**config.mk**
```make
export PLATFORM = ihp-sg13g2
export DESIGN_NAME = gate_input_debouncer
export DESIGN_NICKNAME = d
export VERILOG_FILES = /design/src/rtl/gate_io_pkg.sv /design/src/rtl/debounce_channel.sv /design/src/rtl/gate_input_debouncer.sv
export SDC_FILE = /design/constraint.sdc
export NUM_CORES = 1
export LEC_CHECK = 0
export ABC_AREA = 0
export BUFFER_PORTS_ARGS = -buffer_cell sg13g2_buf_2
export CAP_MARGIN = 20
export CORE_MARGIN = 20
export CORE_UTILIZATION = 31
export DETAILED_ROUTE_END_ITERATION = 6
export SETUP_SLACK_MARGIN = 0.02
export SLEW_MARGIN = 20
export SYNTH_ARGS = -nofsm -noshare
export SYNTH_HDL_FRONTEND = slang
export SYNTH_SLANG_ARGS = --single-unit
```
**constraint.sdc**
```tcl
create_clock -name clk -period 0.9 [get_ports clk]
set_input_delay 0.045 -clock clk [delete_from_list [all_inputs] [get_ports clk]]
set_output_delay 0.045 -clock clk [all_outputs]
set_load 0.01 [all_outputs]
```
**src/rtl/gate_io_pkg.sv**
```systemverilog
// Shared types and constants for the gate-block input conditioning path.
package gate_io_pkg;

    typedef enum logic {
        STABLE = 1'b0,
        SETTLE = 1'b1
    } deb_state_t;

    localparam int DEBOUNCE_CYCLES_DEFAULT = 16;
    localparam int DEBOUNCE_CYCLES_SIM     = 4;

endpackage

```
**src/rtl/debounce_channel.sv**
```systemverilog
// One switch channel: 2-flop synchroniser, STABLE/SETTLE debounce FSM with
// hold counter, and registered rise/fall pulses aligned with the new level.
//
//   state  | meaning
//   STABLE | synchronised input matches level_o, counter idle at 0
//   SETTLE | input differs from level_o, counting consecutive agreeing edges
module debounce_channel
    import gate_io_pkg::*;
#(
    parameter int DEBOUNCE_CYCLES = DEBOUNCE_CYCLES_DEFAULT
) (
    input  logic clk,
    input  logic rst_n,
    input  logic sw_i,
    output logic level_o,
    output logic rise_o,
    output logic fall_o,
    output logic stable_o
);

    localparam int CNT_W = $clog2(DEBOUNCE_CYCLES + 1);
    localparam logic [CNT_W-1:0] CNT_LAST = CNT_W'(DEBOUNCE_CYCLES - 1);

    logic             sync1_q, sync2_q;
    deb_state_t       state_q, state_d;
    logic [CNT_W-1:0] cnt_q, cnt_d;
    logic             level_q, level_d;
    logic             rise_q, rise_d;
    logic             fall_q, fall_d;

    always_ff @(posedge clk or negedge rst_n) begin
        if (!rst_n) begin
            sync1_q <= 1'b0;
            sync2_q <= 1'b0;
            state_q <= STABLE;
            cnt_q   <= '0;
            level_q <= 1'b0;
            rise_q  <= 1'b0;
            fall_q  <= 1'b0;
        end else begin
            sync1_q <= sw_i;
            sync2_q <= sync1_q;
            state_q <= state_d;
            cnt_q   <= cnt_d;
            level_q <= level_d;
            rise_q  <= rise_d;
            fall_q  <= fall_d;
        end
    end

    always_comb begin
        state_d = state_q;
        cnt_d   = cnt_q;
        level_d = level_q;
        rise_d  = 1'b0;
        fall_d  = 1'b0;
        unique case (state_q)
            STABLE: begin
                if (sync2_q != level_q) begin
                    state_d = SETTLE;
                    cnt_d   = CNT_W'(1);
                end else begin
                    cnt_d = '0;
                end
            end
            SETTLE: begin
                if (sync2_q == level_q) begin
                    state_d = STABLE;
                    cnt_d   = '0;
                end else if (cnt_q >= CNT_LAST) begin
                    // Count complete: commit the new level and flag the edge together.
                    state_d = STABLE;
                    cnt_d   = '0;
                    level_d = sync2_q;
                    rise_d  = sync2_q;
                    fall_d  = ~sync2_q;
                end else begin
                    cnt_d = cnt_q + CNT_W'(1);
                end
            end
            default: begin
                state_d = STABLE;
                cnt_d   = '0;
            end
        endcase
    end

    assign level_o  = level_q;
    assign rise_o   = rise_q;
    assign fall_o   = fall_q;
    assign stable_o = (state_q == STABLE);

endmodule

```
**src/rtl/gate_input_debouncer.sv**
```systemverilog
// Conditions the two raw switch inputs of the logic-gate block: two independent
// debounce channels plus a combined settled flag.
module gate_input_debouncer
    import gate_io_pkg::*;
#(
    parameter int DEBOUNCE_CYCLES = DEBOUNCE_CYCLES_DEFAULT
) (
    input  logic clk,
    input  logic rst_n,
    input  logic sw_a_in,
    input  logic sw_b_in,
    output logic a,
    output logic b,
    output logic a_rise,
    output logic a_fall,
    output logic b_rise,
    output logic b_fall,
    output logic settled
);

    logic stable_a, stable_b;

    debounce_channel #(.DEBOUNCE_CYCLES(DEBOUNCE_CYCLES)) u_chan_a (
        .clk      (clk),
        .rst_n    (rst_n),
        .sw_i     (sw_a_in),
        .level_o  (a),
        .rise_o   (a_rise),
        .fall_o   (a_fall),
        .stable_o (stable_a)
    );

    debounce_channel #(.DEBOUNCE_CYCLES(DEBOUNCE_CYCLES)) u_chan_b (
        .clk      (clk),
        .rst_n    (rst_n),
        .sw_i     (sw_b_in),
        .level_o  (b),
        .rise_o   (b_rise),
        .fall_o   (b_fall),
        .stable_o (stable_b)
    );

    assign settled = stable_a & stable_b;

endmodule

```
**ihp-sg13g2_excerpts/config.mk**
```make
# Excerpt of ihp-sg13g2/config.mk
# The design's config.mk overrides what is set with ?=.
export DONT_USE_CELLS += \
sg13g2_lgcp_1 \
sg13g2_sighold \
sg13g2_slgcp_1 \
sg13g2_dfrbp_2
export MIN_ROUTING_LAYER    ?= Metal2
export MAX_ROUTING_LAYER    ?= Metal5
```
**ihp-sg13g2_excerpts/tech.lef**
```lef
# Excerpt of ihp-sg13g2/lef/sg13g2_tech.lef
LAYER Metal1
  TYPE ROUTING ;
  DIRECTION HORIZONTAL ;
  PITCH 0.42 ;
  WIDTH 0.16 ;
END Metal1
LAYER Metal2
  TYPE ROUTING ;
  DIRECTION VERTICAL ;
  PITCH 0.48 ;
  WIDTH 0.20 ;
END Metal2
LAYER Metal3
  TYPE ROUTING ;
  DIRECTION HORIZONTAL ;
  PITCH 0.42 ;
  WIDTH 0.20 ;
END Metal3
LAYER Metal4
  TYPE ROUTING ;
  DIRECTION VERTICAL ;
  PITCH 0.48 ;
  WIDTH 0.20 ;
END Metal4
LAYER Metal5
  TYPE ROUTING ;
  DIRECTION HORIZONTAL ;
  PITCH 0.42 ;
  WIDTH 0.20 ;
END Metal5
# Excerpt of ihp-sg13g2/lef/sg13g2_stdcell.lef
SITE CoreSite
  CLASS CORE ;
  SIZE 0.48 BY 3.78 ;
END CoreSite
```
**ihp-sg13g2_excerpts/setRC.tcl**
```tcl
# Excerpt of ihp-sg13g2/setRC.tcl
# Resistance in kohm and capacitance in pF, per um of wire. Final timing uses extracted values instead.
set_layer_rc -layer Metal2 -resistance 2.53519E-03 -capacitance 1.69121E-04
set_layer_rc -layer Metal3 -resistance 1.54329E-03 -capacitance 1.82832E-04
set_layer_rc -layer Metal4 -resistance 6.31424E-04 -capacitance 1.66454E-04
set_layer_rc -layer Metal5 -resistance 6.84051E-04 -capacitance 8.57431E-05
set_wire_rc -signal -resistance 2.07259E-03 -capacitance 1.73072E-04
set_wire_rc -clock -resistance 2.48603E-03 -capacitance 1.44812E-04
```
**ihp-sg13g2_excerpts/cells.lib**
```liberty
/* Parts of the Liberty data used for synthesis and timing (excerpt, values as in the source).
   Cells: for some kinds of gate, the type with the most instances after synthesis of the first run.
   Some cells of the worst setup path after layout of the first run are included. Some of that
   path's arcs have their delay table, with only the index points near the path's slews and loads.
   Further tables are examples, with their first few index points only. Other cells, attributes and
   tables are omitted. */
/* ihp-sg13g2/lib/sg13g2_stdcell_typ_1p20V_25C.lib */
library (sg13g2_stdcell_typ_1p20V_25C) {
  delay_model : table_lookup;
  capacitive_load_unit (1,pf);
  leakage_power_unit : "1pW";
  time_unit : "1ns";
  voltage_unit : "1V";
  nom_temperature : 25;
  nom_voltage : 1.2;
  operating_conditions (sg13g2_stdcell_typ_1p20V_25C) {
    process : 1;
    temperature : 25;
    voltage : 1.2;
  }
  lu_table_template (TIMING_DELAY_7x7ds1) {
    variable_1 : input_net_transition;
    variable_2 : total_output_net_capacitance;
  }
  power_lut_template (passive_POWER_7x1ds1) {
    variable_1 : input_transition_time;
  }
  cell (sg13g2_and3_1) {
    area : 12.7008;
    pin (X) {
      direction : "output";
      function : "(A*B*C)";
      timing () {
        related_pin : "B";
        timing_sense : positive_unate;
        timing_type : combinational;
        cell_rise (TIMING_DELAY_7x7ds1) {
          index_1 ("0.0186, 0.0966");
          index_2 ("0.001, 0.0234, 0.039");
          values ( \
            "0.0991048, 0.174572, 0.218677", \
            "0.129781, 0.205969, 0.250111" \
          );
        }
      }
    }
    pin (A) {
      direction : "input";
      capacitance : 0.00253572;
    }
    pin (B) {
      direction : "input";
      capacitance : 0.00251441;
    }
    pin (C) {
      direction : "input";
      capacitance : 0.00252248;
    }
  }
  cell (sg13g2_buf_1) {
    area : 7.2576;
    pin (X) {
      direction : "output";
      function : "A";
      timing () {
        related_pin : "A";
        timing_sense : positive_unate;
        timing_type : combinational;
        cell_fall (TIMING_DELAY_7x7ds1) {
          index_1 ("0.0966, 0.174");
          index_2 ("0.001, 0.0234");
          values ( \
            "0.0854813, 0.142136", \
            "0.105421, 0.163464" \
          );
        }
      }
    }
    pin (A) {
      direction : "input";
      capacitance : 0.00226339;
    }
  }
  cell (sg13g2_dfrbpq_1) {
    area : 48.9888;
    cell_leakage_power : 510.516;
    pin (Q) {
      direction : "output";
      function : "IQ";
      timing () {
        related_pin : "CLK";
        timing_sense : non_unate;
        timing_type : rising_edge;
        cell_rise (TIMING_DELAY_7x7ds1) {
          index_1 ("0.0186, 0.0966, 0.174");
          index_2 ("0.001, 0.0234");
          values ( \
            "0.156312, 0.221556", \
            "0.193883, 0.259702", \
            "0.219552, 0.28525" \
          );
        }
      }
    }
    pin (CLK) {
      direction : "input";
      capacitance : 0.00276968;
      internal_power () {
        rise_power (passive_POWER_7x1ds1) {
          index_1 ("0.0186, 0.0966, 0.174");
          values ( \
            "0.0110468, 0.0106605, 0.0106869" \
          );
        }
      }
    }
    pin (D) {
      direction : "input";
      capacitance : 0.00141962;
    }
    pin (RESET_B) {
      direction : "input";
      capacitance : 0.00508666;
    }
    ff (IQ,IQN) {
      clear : "RESET_B'";
      clocked_on : "CLK";
      next_state : "D";
    }
  }
  cell (sg13g2_inv_1) {
    area : 5.4432;
    cell_leakage_power : 63.0032;
    pin (Y) {
      direction : "output";
      function : "!(A)";
    }
    pin (A) {
      direction : "input";
      capacitance : 0.00286745;
    }
  }
  cell (sg13g2_nand3_1) {
    area : 9.072;
    pin (Y) {
      direction : "output";
      function : "!(A*B*C)";
      timing () {
        related_pin : "A";
        timing_sense : negative_unate;
        timing_type : combinational;
        cell_fall (TIMING_DELAY_7x7ds1) {
          index_1 ("0.0186, 0.0966, 0.174");
          index_2 ("0.001, 0.0234");
          values ( \
            "0.0439296, 0.180243", \
            "0.0694206, 0.217081", \
            "0.0856332, 0.252329" \
          );
        }
      }
    }
    pin (A) {
      direction : "input";
      capacitance : 0.00287977;
    }
    pin (B) {
      direction : "input";
      capacitance : 0.00300949;
    }
    pin (C) {
      direction : "input";
      capacitance : 0.00297917;
    }
  }
  cell (sg13g2_nor2_1) {
    area : 7.2576;
    cell_leakage_power : 82.9235;
    pin (Y) {
      direction : "output";
      function : "!(A+B)";
    }
    pin (A) {
      direction : "input";
      capacitance : 0.00304068;
    }
    pin (B) {
      direction : "input";
      capacitance : 0.00291906;
    }
  }
  cell (sg13g2_nor3_1) {
    area : 9.072;
    pin (Y) {
      direction : "output";
      function : "!(A+B+C)";
      timing () {
        related_pin : "C";
        timing_sense : negative_unate;
        timing_type : combinational;
        cell_rise (TIMING_DELAY_7x7ds1) {
          index_1 ("0.0186, 0.0966");
          index_2 ("0.001, 0.0234");
          values ( \
            "0.05497, 0.255903", \
            "0.079928, 0.28532" \
          );
        }
      }
    }
    pin (A) {
      direction : "input";
      capacitance : 0.00301098;
    }
    pin (B) {
      direction : "input";
      capacitance : 0.00302226;
    }
    pin (C) {
      direction : "input";
      capacitance : 0.00289876;
    }
  }
  cell (sg13g2_xnor2_1) {
    area : 14.5152;
    cell_leakage_power : 194.767;
    pin (Y) {
      direction : "output";
      function : "!(A^B)";
    }
    pin (A) {
      direction : "input";
      capacitance : 0.00562179;
    }
    pin (B) {
      direction : "input";
      capacitance : 0.00508831;
    }
  }
}
```
# ---- Use of the excerpt's cells after synthesis of the first run
# lib_cell count area_um2
set synth_cells_by_type {}
lappend synth_cells_by_type {dfrbpq_1 20 979.8}
lappend synth_cells_by_type {nor2_1 7 50.8}
lappend synth_cells_by_type {xnor2_1 6 87.1}
lappend synth_cells_by_type {nor3_1 4 36.3}
lappend synth_cells_by_type {inv_1 4 21.8}
lappend synth_cells_by_type {and3_1 2 25.4}
lappend synth_cells_by_type {nand3_1 2 18.1}
lappend synth_cells_by_type {{other types (6)} 12 134.3}
lappend synth_cells_by_type {{all cells} 57 1353.5}

# ---- Cell delays on the worst setup path of the routed design of the first run
# Extracted parasitics: loads include the wires, and delays are computed at the effective capacitance, not at the whole load.
dict set report layout_launch {
  kind {register to register}
  launch_clock_arrival_ns 0.1792
}
# lib_cell pins edge_in_out input_wire_delay_ns in_slew_ns output_load_pF cell_delay_ns t_out_ns
set layout_arcs {}
lappend layout_arcs {dfrbpq_1 {CLK to Q} {rise to rise} 0.0000 0.0524 0.0136 0.2093 0.3885}
lappend layout_arcs {and3_1 {B to X} {rise to rise} 0.0000 0.0638 0.0128 0.1567 0.5452}
lappend layout_arcs {nand3_1 {A to Y} {rise to fall} 0.0001 0.0679 0.0154 0.1525 0.6979}
lappend layout_arcs {buf_1 {A to X} {fall to fall} 0.0001 0.1498 0.0052 0.1100 0.8080}
lappend layout_arcs {nor3_1 {C to Y} {fall to rise} 0.0000 0.0301 0.0022 0.0693 0.8773}
dict set report layout_path_end {
  t_arrival_ns 0.8773
  t_required_ns 0.9556
  setup_slack_ns 0.0783
}

==> impl_metrics.yaml, run 1 <==
routing:
  drtIter0Drc: 11
  wl_metal3_um: 684
  wl_metal2_um: 1026
  drc: 0
  wl_per_cell_um: 21.66
  first_pass_iters: 2
  ant_nets: 0
  via_count: 414
  highest_layer: "Metal3"
  wirelength_um: 1711
  avgViaCountPerCell: 5.241
  wl_metal4_um: 0
setup_path:
  r2r_setup_slack_ps: 80
  crit_path_max_fanout: 4
  timing.rr.start: "u_chan_b.cnt_q[1]"
  critPathSlowestCell: "dfrbpq_1"
  critPathLaunch: "u_chan_b.cnt_q[1]"
  cp-endpoint: "u_chan_b.fall_o"
  ff2ff_path_depth: 4
  critPathKind: "flop to flop"
  rr_endpoint: "u_chan_b.fall_o"
  path_cells: "and3_1 -> nand3_1 -> buf_1 -> nor3_1"
  cp-end-kind: "flop"
  required_ps: 960
  arrival_ps: 880
  slowest_delay_ps: 210
  start_kind: "flop"
yosys:
  syn_inst: 57
  synth.area.top_cells: "dfrbpq_1, xnor2_1, nor2_1"
  ys_warn_count: 1
  yosys.area.top_type: "dfrbpq_1"
  synth_area_um2: 1354
  ys_ff_latch: 20
  syn_area_per_cell_um2: 23.75
  synth_top_area_share_pct: 72.39
  syn-num-nets: 61
  ys_types: 13
  synth-seq-area-share_pct: 72.39
floorplan:
  die_h_um: 106.1
  num_tap_cells: 0
  start_util_pct: 34.03
  core-area_um2: 3977
  num_rows: 16
  io_pins: 11
  dieWidth_um: 106.1
  die_area_um2: 11250
sta:
  relSlewSlack_pct: 92.59
  drv_fanout: 0
  fin_crit_ps: 821.7
  finalSetupTns_ps: 0
  fin_worst_skew_ps: 2.399
  slew_viol_final: 0
  finalWorstSetupSlack_ps: 78.31
  setup_viol_count_final: 0
  post-route-period-util_pct: 91.30
  rsz0062_at_grt: "true"
  hold_viol_final: 0
  tightest_slew_ps: 185.9
  fmax_mhz: 1217
  holdWs_ps: 100.1
pwr:
  total_leakage_power_nw: 156.8
  peakVddDrop_v: 0.003581
  p_clk_share_pct: 18.1
  power.internal_mw: 1.345
  comb_power_share_pct: 2.8
  power_per_cell_area_nw_per_um2: 989.3
  p_switching_mw: 0.2040
  swShare_pct: 13.17
  power_frac_seq_pct: 79.1
global_route:
  track_usage_pct: 2.529
  grt_max_degree: 9
  grt_overflow_total: 0
  grt_pass1_vias: 471
  grt_antenna_before_repair: 0
  grt_pass1_wl_um: 2822
clocking:
  cts_buffer_depth: 2
  cts_buffers: 5
  clock_sinks: 20
  cts_tree: "built"
  clock_latency_ps: 180
  cts-root-buf: "buf_2"
  clkSlewWorstSetupHoldPaths_ps: 50
  htree_levels: 2
hold_path:
  hp-class: "primary input to async pin"
placed_design:
  placedCellCount: 69
  hpwl_um: 1290
  post-place-ws_ps: 69.87
  place_congestion: 0.4940
  io_buffers: 10
final_layout:
  largestRegisters: "u_chan_a.cnt_q: 4 flops, u_chan_b.cnt_q: 4 flops"
  drive_above_1_share_pct: 24.05
  antennaDiodeCount: 0
  syn2layout_area_growth_pct: 15.68
  fin_nets: 85
  post-route-util_pct: 39.37
  layout_common_cells: "dfrbpq_1, buf_2, nor2_1"
  final_cells: 79
  final_common_cell: "dfrbpq_1"
run_status:
  status: "complete, no violations"
run:
  maxCapViolations: 0
[worst min-delay path by stage]
stage,from,end,slack (ps),depth (start not counted)
2_1_floorplan,sw_a_in,u_chan_a.sync1_q,80,0
3_3_place_gp,sw_b_in,u_chan_b.sync1_q,140,1
3_5_place_dp,sw_b_in,u_chan_b.sync1_q,140,1
4_1_cts,rst_n,u_chan_a.sync1_q,100,1
5_1_grt,rst_n,u_chan_a.sync1_q,90,1
6_report,rst_n,u_chan_a.sync1_q,100,1
[area by class of cell]
type / count / area (um2)
fillers: 251 / 2411
flip-flops and latches: 20 / 985.2
multi-input cells: 33 / 352.0
repair buffers: 17 / 161.5
clock buffers: 5 / 45.36
inverters: 4 / 21.77
[synth_stat cells (all sizes together)]
library cell,instances
inv,4
dfrbpq,20
a21oi,2
xor2,2
nor2b,2
nor3,4
mux2,2
nor2,7
xnor2,6
nand2b,2
and3,2
nand3,2
nand2,2
[critical path: cells and delay by family (launching register included)]
kind	cells	cell delay, ps
simple gates	3	380
buf+inv	1	110
flops	1	210
[per-layer routing]
layer,vias up,GRT usage [%]
Metal4,0,0
Metal5,-,0
Metal2,171,6.717
Metal1,243,-
Metal3,0,3.785
[kinds of logic (layout without fill, tap and decap cells)]
logic type	Yosys count	count (layout)	synth area share (%)
buf+inv	4	26	1.609
flops	20	20	72.39
simple gates	21	21	13.40
mux	2	2	2.681
compound gates	2	2	1.340
xor+xnor	8	8	8.579
[metrics by stage]
step / power (mW) / instance area (um2)
2_1_floorplan: 1.256 / 1354
3_3_place_gp: 1.279 / 1461
3_5_place_dp: 1.280 / 1461
4_1_cts: 1.560 / 1539
5_1_grt: 1.602 / 1566
6_report: 1.549 / 1566
[power groups by stage]
stage | clock, mW | sequential [mW] | combinational [mW]
2_1_floorplan | 0 | 1.24 | 0.0171
3_3_place_gp | 0 | 1.24 | 0.0383
3_5_place_dp | 0 | 1.24 | 0.0385
4_1_cts | 0.294 | 1.22 | 0.0439
5_1_grt | 0.328 | 1.22 | 0.0494
6_report | 0.280 | 1.23 | 0.0431
[what timing repair did]
item	4_1_cts	5_1_grt
endpoints found under the setup margin	0	2
hold buffers	2	0
endpoints found under the hold margin	2	0
setup buffers	0	3
resized for setup	0	3
No activity file was read; power rests on OpenSTA's default activity.
==> run 2, diff against run 1 <==
- ABC_AREA: 0 -> 1
==> run 2 against run 1 <==
- fmax grew 4.0%
- clock power shrank 2%
- via count is 35% higher
- setup slack gained 32 ps
- critical endpoint is now u_chan_a.cnt_q[1]
- sequential power is essentially flat
- clock skew rose by 0.69 ps
- die area up 5.0%
- count of clock-buffer cells in the layout is the same
- cell area up 5.6%
==> impl_metrics.yaml, run 2 <==
run_status:
  status: "complete, no violations"
global_route:
  grt_max_degree: 9
  grt_pass1_wl_um: 3362
  grt_pass1_vias: 543
  grt_antenna_before_repair: 0
  track_usage_pct: 2.678
  grt_overflow_total: 0
setup_path:
  arrival_ps: 830
  critPathLaunch: "u_chan_a.level_o"
  rr_endpoint: "u_chan_a.cnt_q[1]"
  cp-endpoint: "u_chan_a.cnt_q[1]"
  start_kind: "flop"
  crit_path_max_fanout: 5
  ff2ff_path_depth: 4
  required_ps: 940
  timing.rr.start: "u_chan_a.level_o"
  cp-end-kind: "flop"
  r2r_setup_slack_ps: 110
  critPathKind: "flop to flop"
final_layout:
  layout_common_cells: "dfrbpq_1, inv_1, nor3_1, buf_2, nor2_1"
  nFillCells: 282
  seq_area_um2: 979.8
  drive_above_1_share_pct: 20.00
  multi_input_area_um2: 402.8
  antennaDiodeCount: 0
  syn2layout_area_growth_pct: 13.03
  largestRegisters: "u_chan_a.cnt_q: 4 flops, u_chan_b.cnt_q: 4 flops"
  final_common_cell: "dfrbpq_1"
  fin_nets: 106
sta:
  drv_fanout: 0
  fin_crit_ps: 789.7
  rsz0062_at_grt: "false"
  post-route-period-util_pct: 87.75
  tightest_slew_ps: 204.4
  hold_viol_final: 0
  fin_worst_skew_ps: 3.088
  setup_viol_count_final: 0
  relSlewSlack_pct: 91.85
  slew_viol_final: 0
  fmax_mhz: 1266
  finalSetupTns_ps: 0
routing:
  first_pass_iters: 4
  avgViaCountPerCell: 5.580
  drtIter0Drc: 46
  ant_nets: 0
  wirelength_um: 2100
  wl_per_cell_um: 21.00
  via_count: 558
  drc: 0
clocking:
  cts-root-buf: "buf_2"
  cts_tree: "built"
  clock_sinks: 20
  cts_buffers: 5
  htree_levels: 2
  clkSlewWorstSetupHoldPaths_ps: 60
  clock_latency_ps: 180
  cts_buffer_depth: 2
floorplan:
  io_pins: 11
  num_tap_cells: 0
  die_h_um: 108.7
  start_util_pct: 33.39
  dieWidth_um: 108.7
  num_rows: 17
  core-area_um2: 4380
  die_area_um2: 11810
yosys:
  synth_area_um2: 1462
  ys_types: 9
  syn_inst: 81
  synth-seq-area-share_pct: 67.00
  ys.flop_type: "dfrbpq_1"
  synth.area.top_cells: "dfrbpq_1, nor3_1, inv_1"
  syn-num-nets: 85
  ys_ff_latch: 20
  syn_area_per_cell_um2: 18.05
  synth_common_cells: "dfrbpq_1, inv_1, nor3_1"
  yosysMostFrequentCell: "dfrbpq_1"
  ys_warn_count: 1
  yosys.area.top_type: "dfrbpq_1"
  synth_top_area_share_pct: 67.00
pwr:
  p_total_mw: 1.545
  peakVddDrop_v: 0.003589
  power_per_cell_area_nw_per_um2: 934.9
  total_leakage_power_nw: 175.1
placed_design:
  hpwl_um: 1645
  place_congestion: 0.4917
  io_buffers: 10
run:
  maxCapViolations: 0
hold_path:
  hp-class: "primary input to async pin"
==> run 2: logic make-up after synthesis <==
logic type    share of synthesized area [%]
simple gates                          25.06
flops                                 67.00
buf+inv                               5.955
xor+xnor                              1.985
==> run 2: worst min-delay path by stage <==
stage | start | to | slack, ps | depth (start not counted)
6_report | rst_n | u_chan_b.cnt_q[0] | 80 | 1
5_1_grt | rst_n | u_chan_b.cnt_q[0] | 70 | 1
4_1_cts | rst_n | u_chan_b.cnt_q[0] | 80 | 1
3_5_place_dp | sw_a_in | u_chan_a.sync1_q | 140 | 1
3_3_place_gp | sw_b_in | u_chan_b.sync1_q | 140 | 1
2_1_floorplan | sw_a_in | u_chan_a.sync1_q | 80 | 0
==> run 2: power by group <==
part           switching [mW]  total, mW  internal (mW)
logic                  0.0286     0.0485         0.0199
registers              0.0138       1.22           1.21
clock network           0.162      0.273          0.110
total                   0.205       1.55           1.34
==> run 2: stage by stage <==
step	setup slack [ps]	hold WS, ps	std cells	instance area [um2]	util [%]
after floorplan	250.5	77.23	81	1462	-
after global placement	196.2	135.9	93	1568	35.79
after detailed placement	84.59	136.0	93	1568	35.79
after CTS	65.70	75.10	100	1646	37.57
after global routing	25.04	65.45	100	1653	37.74
final	110.3	77.36	100	1653	37.74
==> run 2: area by class of cell <==
class / instances / area share, %
inverters: 16 / 5.269
clock buffers: 5 / 2.744
repair buffers: 14 / 8.342
multi-input cells: 45 / 24.37
flip-flops and latches: 20 / 59.28
==> run 2: critical path, stage by stage, from the launching register on <==
cell	delay (ps)
dfrbpq_1	220
xnor2_1	160
inv_1	50
nand2_1	110
nor3_2	110
==> run 2: repair_timing <==
action	CTS	global route
resized for setup	0	1
endpoints found under the setup margin	0	1
hold buffers	2	0
hold endpoints to repair	2	0
setup buffers	0	0
==> run 2: metal layers <==
layer   global-route usage, %  wire, um  vias up  part of all wire (%)
Metal2                  7.723      1232      235                    59
Metal4                      0        48        0                   2.3
Metal3                  3.554       819       12                    39
Metal5                      0         0        -                     0
Metal1                      -         -      311                     -
==> run 3, diff against run 2 <==
--- a/config.mk
+++ b/config.mk
@@ -12,2 +12,3 @@
 export CORE_UTILIZATION = 31
+export CTS_BUF_LIST = sg13g2_buf_8
 export DETAILED_ROUTE_END_ITERATION = 6
==> constraint.sdc (replaced) <==
create_clock -name clk -period 0.9 [get_ports clk]
set_input_delay 0.135 -clock clk [delete_from_list [all_inputs] [get_ports clk]]
set_output_delay 0.135 -clock clk [all_outputs]
set_load 0.01 [all_outputs]
==> run 3 against run 2 <==
- critical path depth unchanged
- clock skew fell by 2.6 ps
- wire length decreased by 5.8%
- register-to-register slack gained 30 ps
- non-clock buffer count down 2
==> impl_metrics.yaml, run 3 (synthesis results as in run 2) <==
pwr:
  power_per_cell_area_nw_per_um2: 1117
  peakVddDrop_v: 0.003780
  p_total_mw: 1.887
  total_leakage_power_nw: 174.1
hold_path:
  holdPathStages: 1
  min_to: "u_chan_b.sync1_q"
  worstHoldStart: "sw_b_in"
  hp-class: "primary input to flop"
setup_path:
  cp_top_family: "simple AND/OR/NAND/NOR gates"
  critPathSlowestCell: "dfrbpq_1"
  required_ps: 900
  rr_endpoint: "u_chan_b.rise_o"
  critPathKind: "flop to flop"
  crit_buf_inv: 0
  arrival_ps: 760
  cp-end-kind: "flop"
  start_kind: "flop"
  r2r_setup_slack_ps: 140
  timing.rr.start: "u_chan_b.cnt_q[0]"
  slowest_delay_ps: 210
  ff2ff_path_depth: 4
  path_cells: "nand2_2 -> nor2_2 -> nand3_1 -> nor3_1"
  crit_path_max_fanout: 4
final_layout:
  layout_common_cells: "dfrbpq_1, inv_1, nor3_1"
  final_common_cell: "dfrbpq_1"
  syn2layout_area_growth_pct: 15.51
  fin_nets: 104
  antennaDiodeCount: 0
  nFillCells: 282
  largestRegisters: "u_chan_a.cnt_q: 4 flops, u_chan_b.cnt_q: 4 flops"
  stdcell_area_um2: 1689
  drive_above_1_share_pct: 21.43
clocking:
  post_cts_resized: 0
  clkSlewWorstSetupHoldPaths_ps: 20
  cts_buffers: 5
  cts_tree: "built"
  cts-root-buf: "buf_8"
  clock_latency_ps: 140
  post-cts-setup-buffer-count: 0
  clock_sinks: 20
  cts_hold_buf: 0
  cts_buffer_depth: 2
  htree_levels: 2
global_route:
  track_usage_pct: 2.610
  grt_antenna_before_repair: 0
  grt_overflow_total: 0
  grt_pass1_wl_um: 3268
  grt_pass1_vias: 552
  grt_max_degree: 9
run_status:
  status: "complete, no violations"
placed_design:
  post-place-ws_ps: 157.5
  place_area_um2: 1571
  io_buffers: 10
  hpwl_um: 1610
  place_congestion: 0.4917
routing:
  wl_metal3_um: 884
  drtIter0Drc: 29
  avgViaCountPerCell: 5.612
  wl_metal2_um: 1023
  wl_metal4_um: 71
  wirelength_um: 1979
  wl_per_cell_um: 20.19
  first_pass_iters: 4
  via_count: 550
  drc: 0
  ant_nets: 0
sta:
  relSlewSlack_pct: 93.94
  fin_worst_skew_ps: 0.5087
  post-route-period-util_pct: 84.78
  slew_viol_final: 0
  tightest_slew_ps: 152.1
  fmax_mhz: 1311
  holdWs_ps: 83.99
  finalSetupTns_ps: 0
  rsz0062_at_grt: "false"
  fin_crit_ps: 763.0
  setup_viol_count_final: 0
  drv_fanout: 0
  finalWorstSetupSlack_ps: 137.0
  hold_viol_final: 0
run:
  maxCapViolations: 0
floorplan:
  start_util_pct: 33.39
  io_pins: 11
  core-area_um2: 4380
  num_tap_cells: 0
  num_rows: 17
  die_h_um: 108.7
  die_area_um2: 11810
  dieWidth_um: 108.7
run 3: per-stage QoR:
step                      instances  util (%)
final                            98     38.57
after floorplan                  81         -
after detailed placement         93     35.87
after global routing             98     38.57
after global placement           93     35.87
after CTS                        98     38.57
run 3: cell type report:
class	count	area, um2	area share (%)
sequential	20	979.8	58.00
multi-input combinational	45	395.5	23.42
clock buffer	5	117.9	6.982
timing repair buffer	12	108.9	6.445
inverter	16	87.09	5.156
run 3: worst max-delay path by stage:
stage | start | endpoint | depth (start not counted)
final | u_chan_b.cnt_q[0] | u_chan_b.rise_o | 4
after global routing | u_chan_b.cnt_q[0] | u_chan_b.fall_o | 4
after CTS | u_chan_b.cnt_q[0] | u_chan_b.rise_o | 4
after detailed placement | u_chan_b.cnt_q[0] | u_chan_b.rise_o | 4
after global placement | u_chan_b.cnt_q[0] | u_chan_b.fall_o | 4
after floorplan | u_chan_b.level_o | u_chan_b.cnt_q[1] | 4
run 3: worst reg2reg max path, stage delays in order (launching register included):
cell,delay (ps)
dfrbpq_1,210
nand2_2,80
nor2_2,80
nand3_1,130
nor3_1,120
run 3: layer usage:
metal   GRT usage, %  up-vias  part of all wire [%]
Metal4        0.2414        0                   3.6
Metal5             0        -                     0
Metal3         3.823        8                    45
Metal2         6.798      237                    52
Metal1             -      305                     -
run 3: where the power goes:
group / switching [mW] / total, mW / internal [mW]
sequential: 0.0140 / 1.23 / 1.22
combinational: 0.0255 / 0.0414 / 0.0159
clock: 0.205 / 0.613 / 0.408
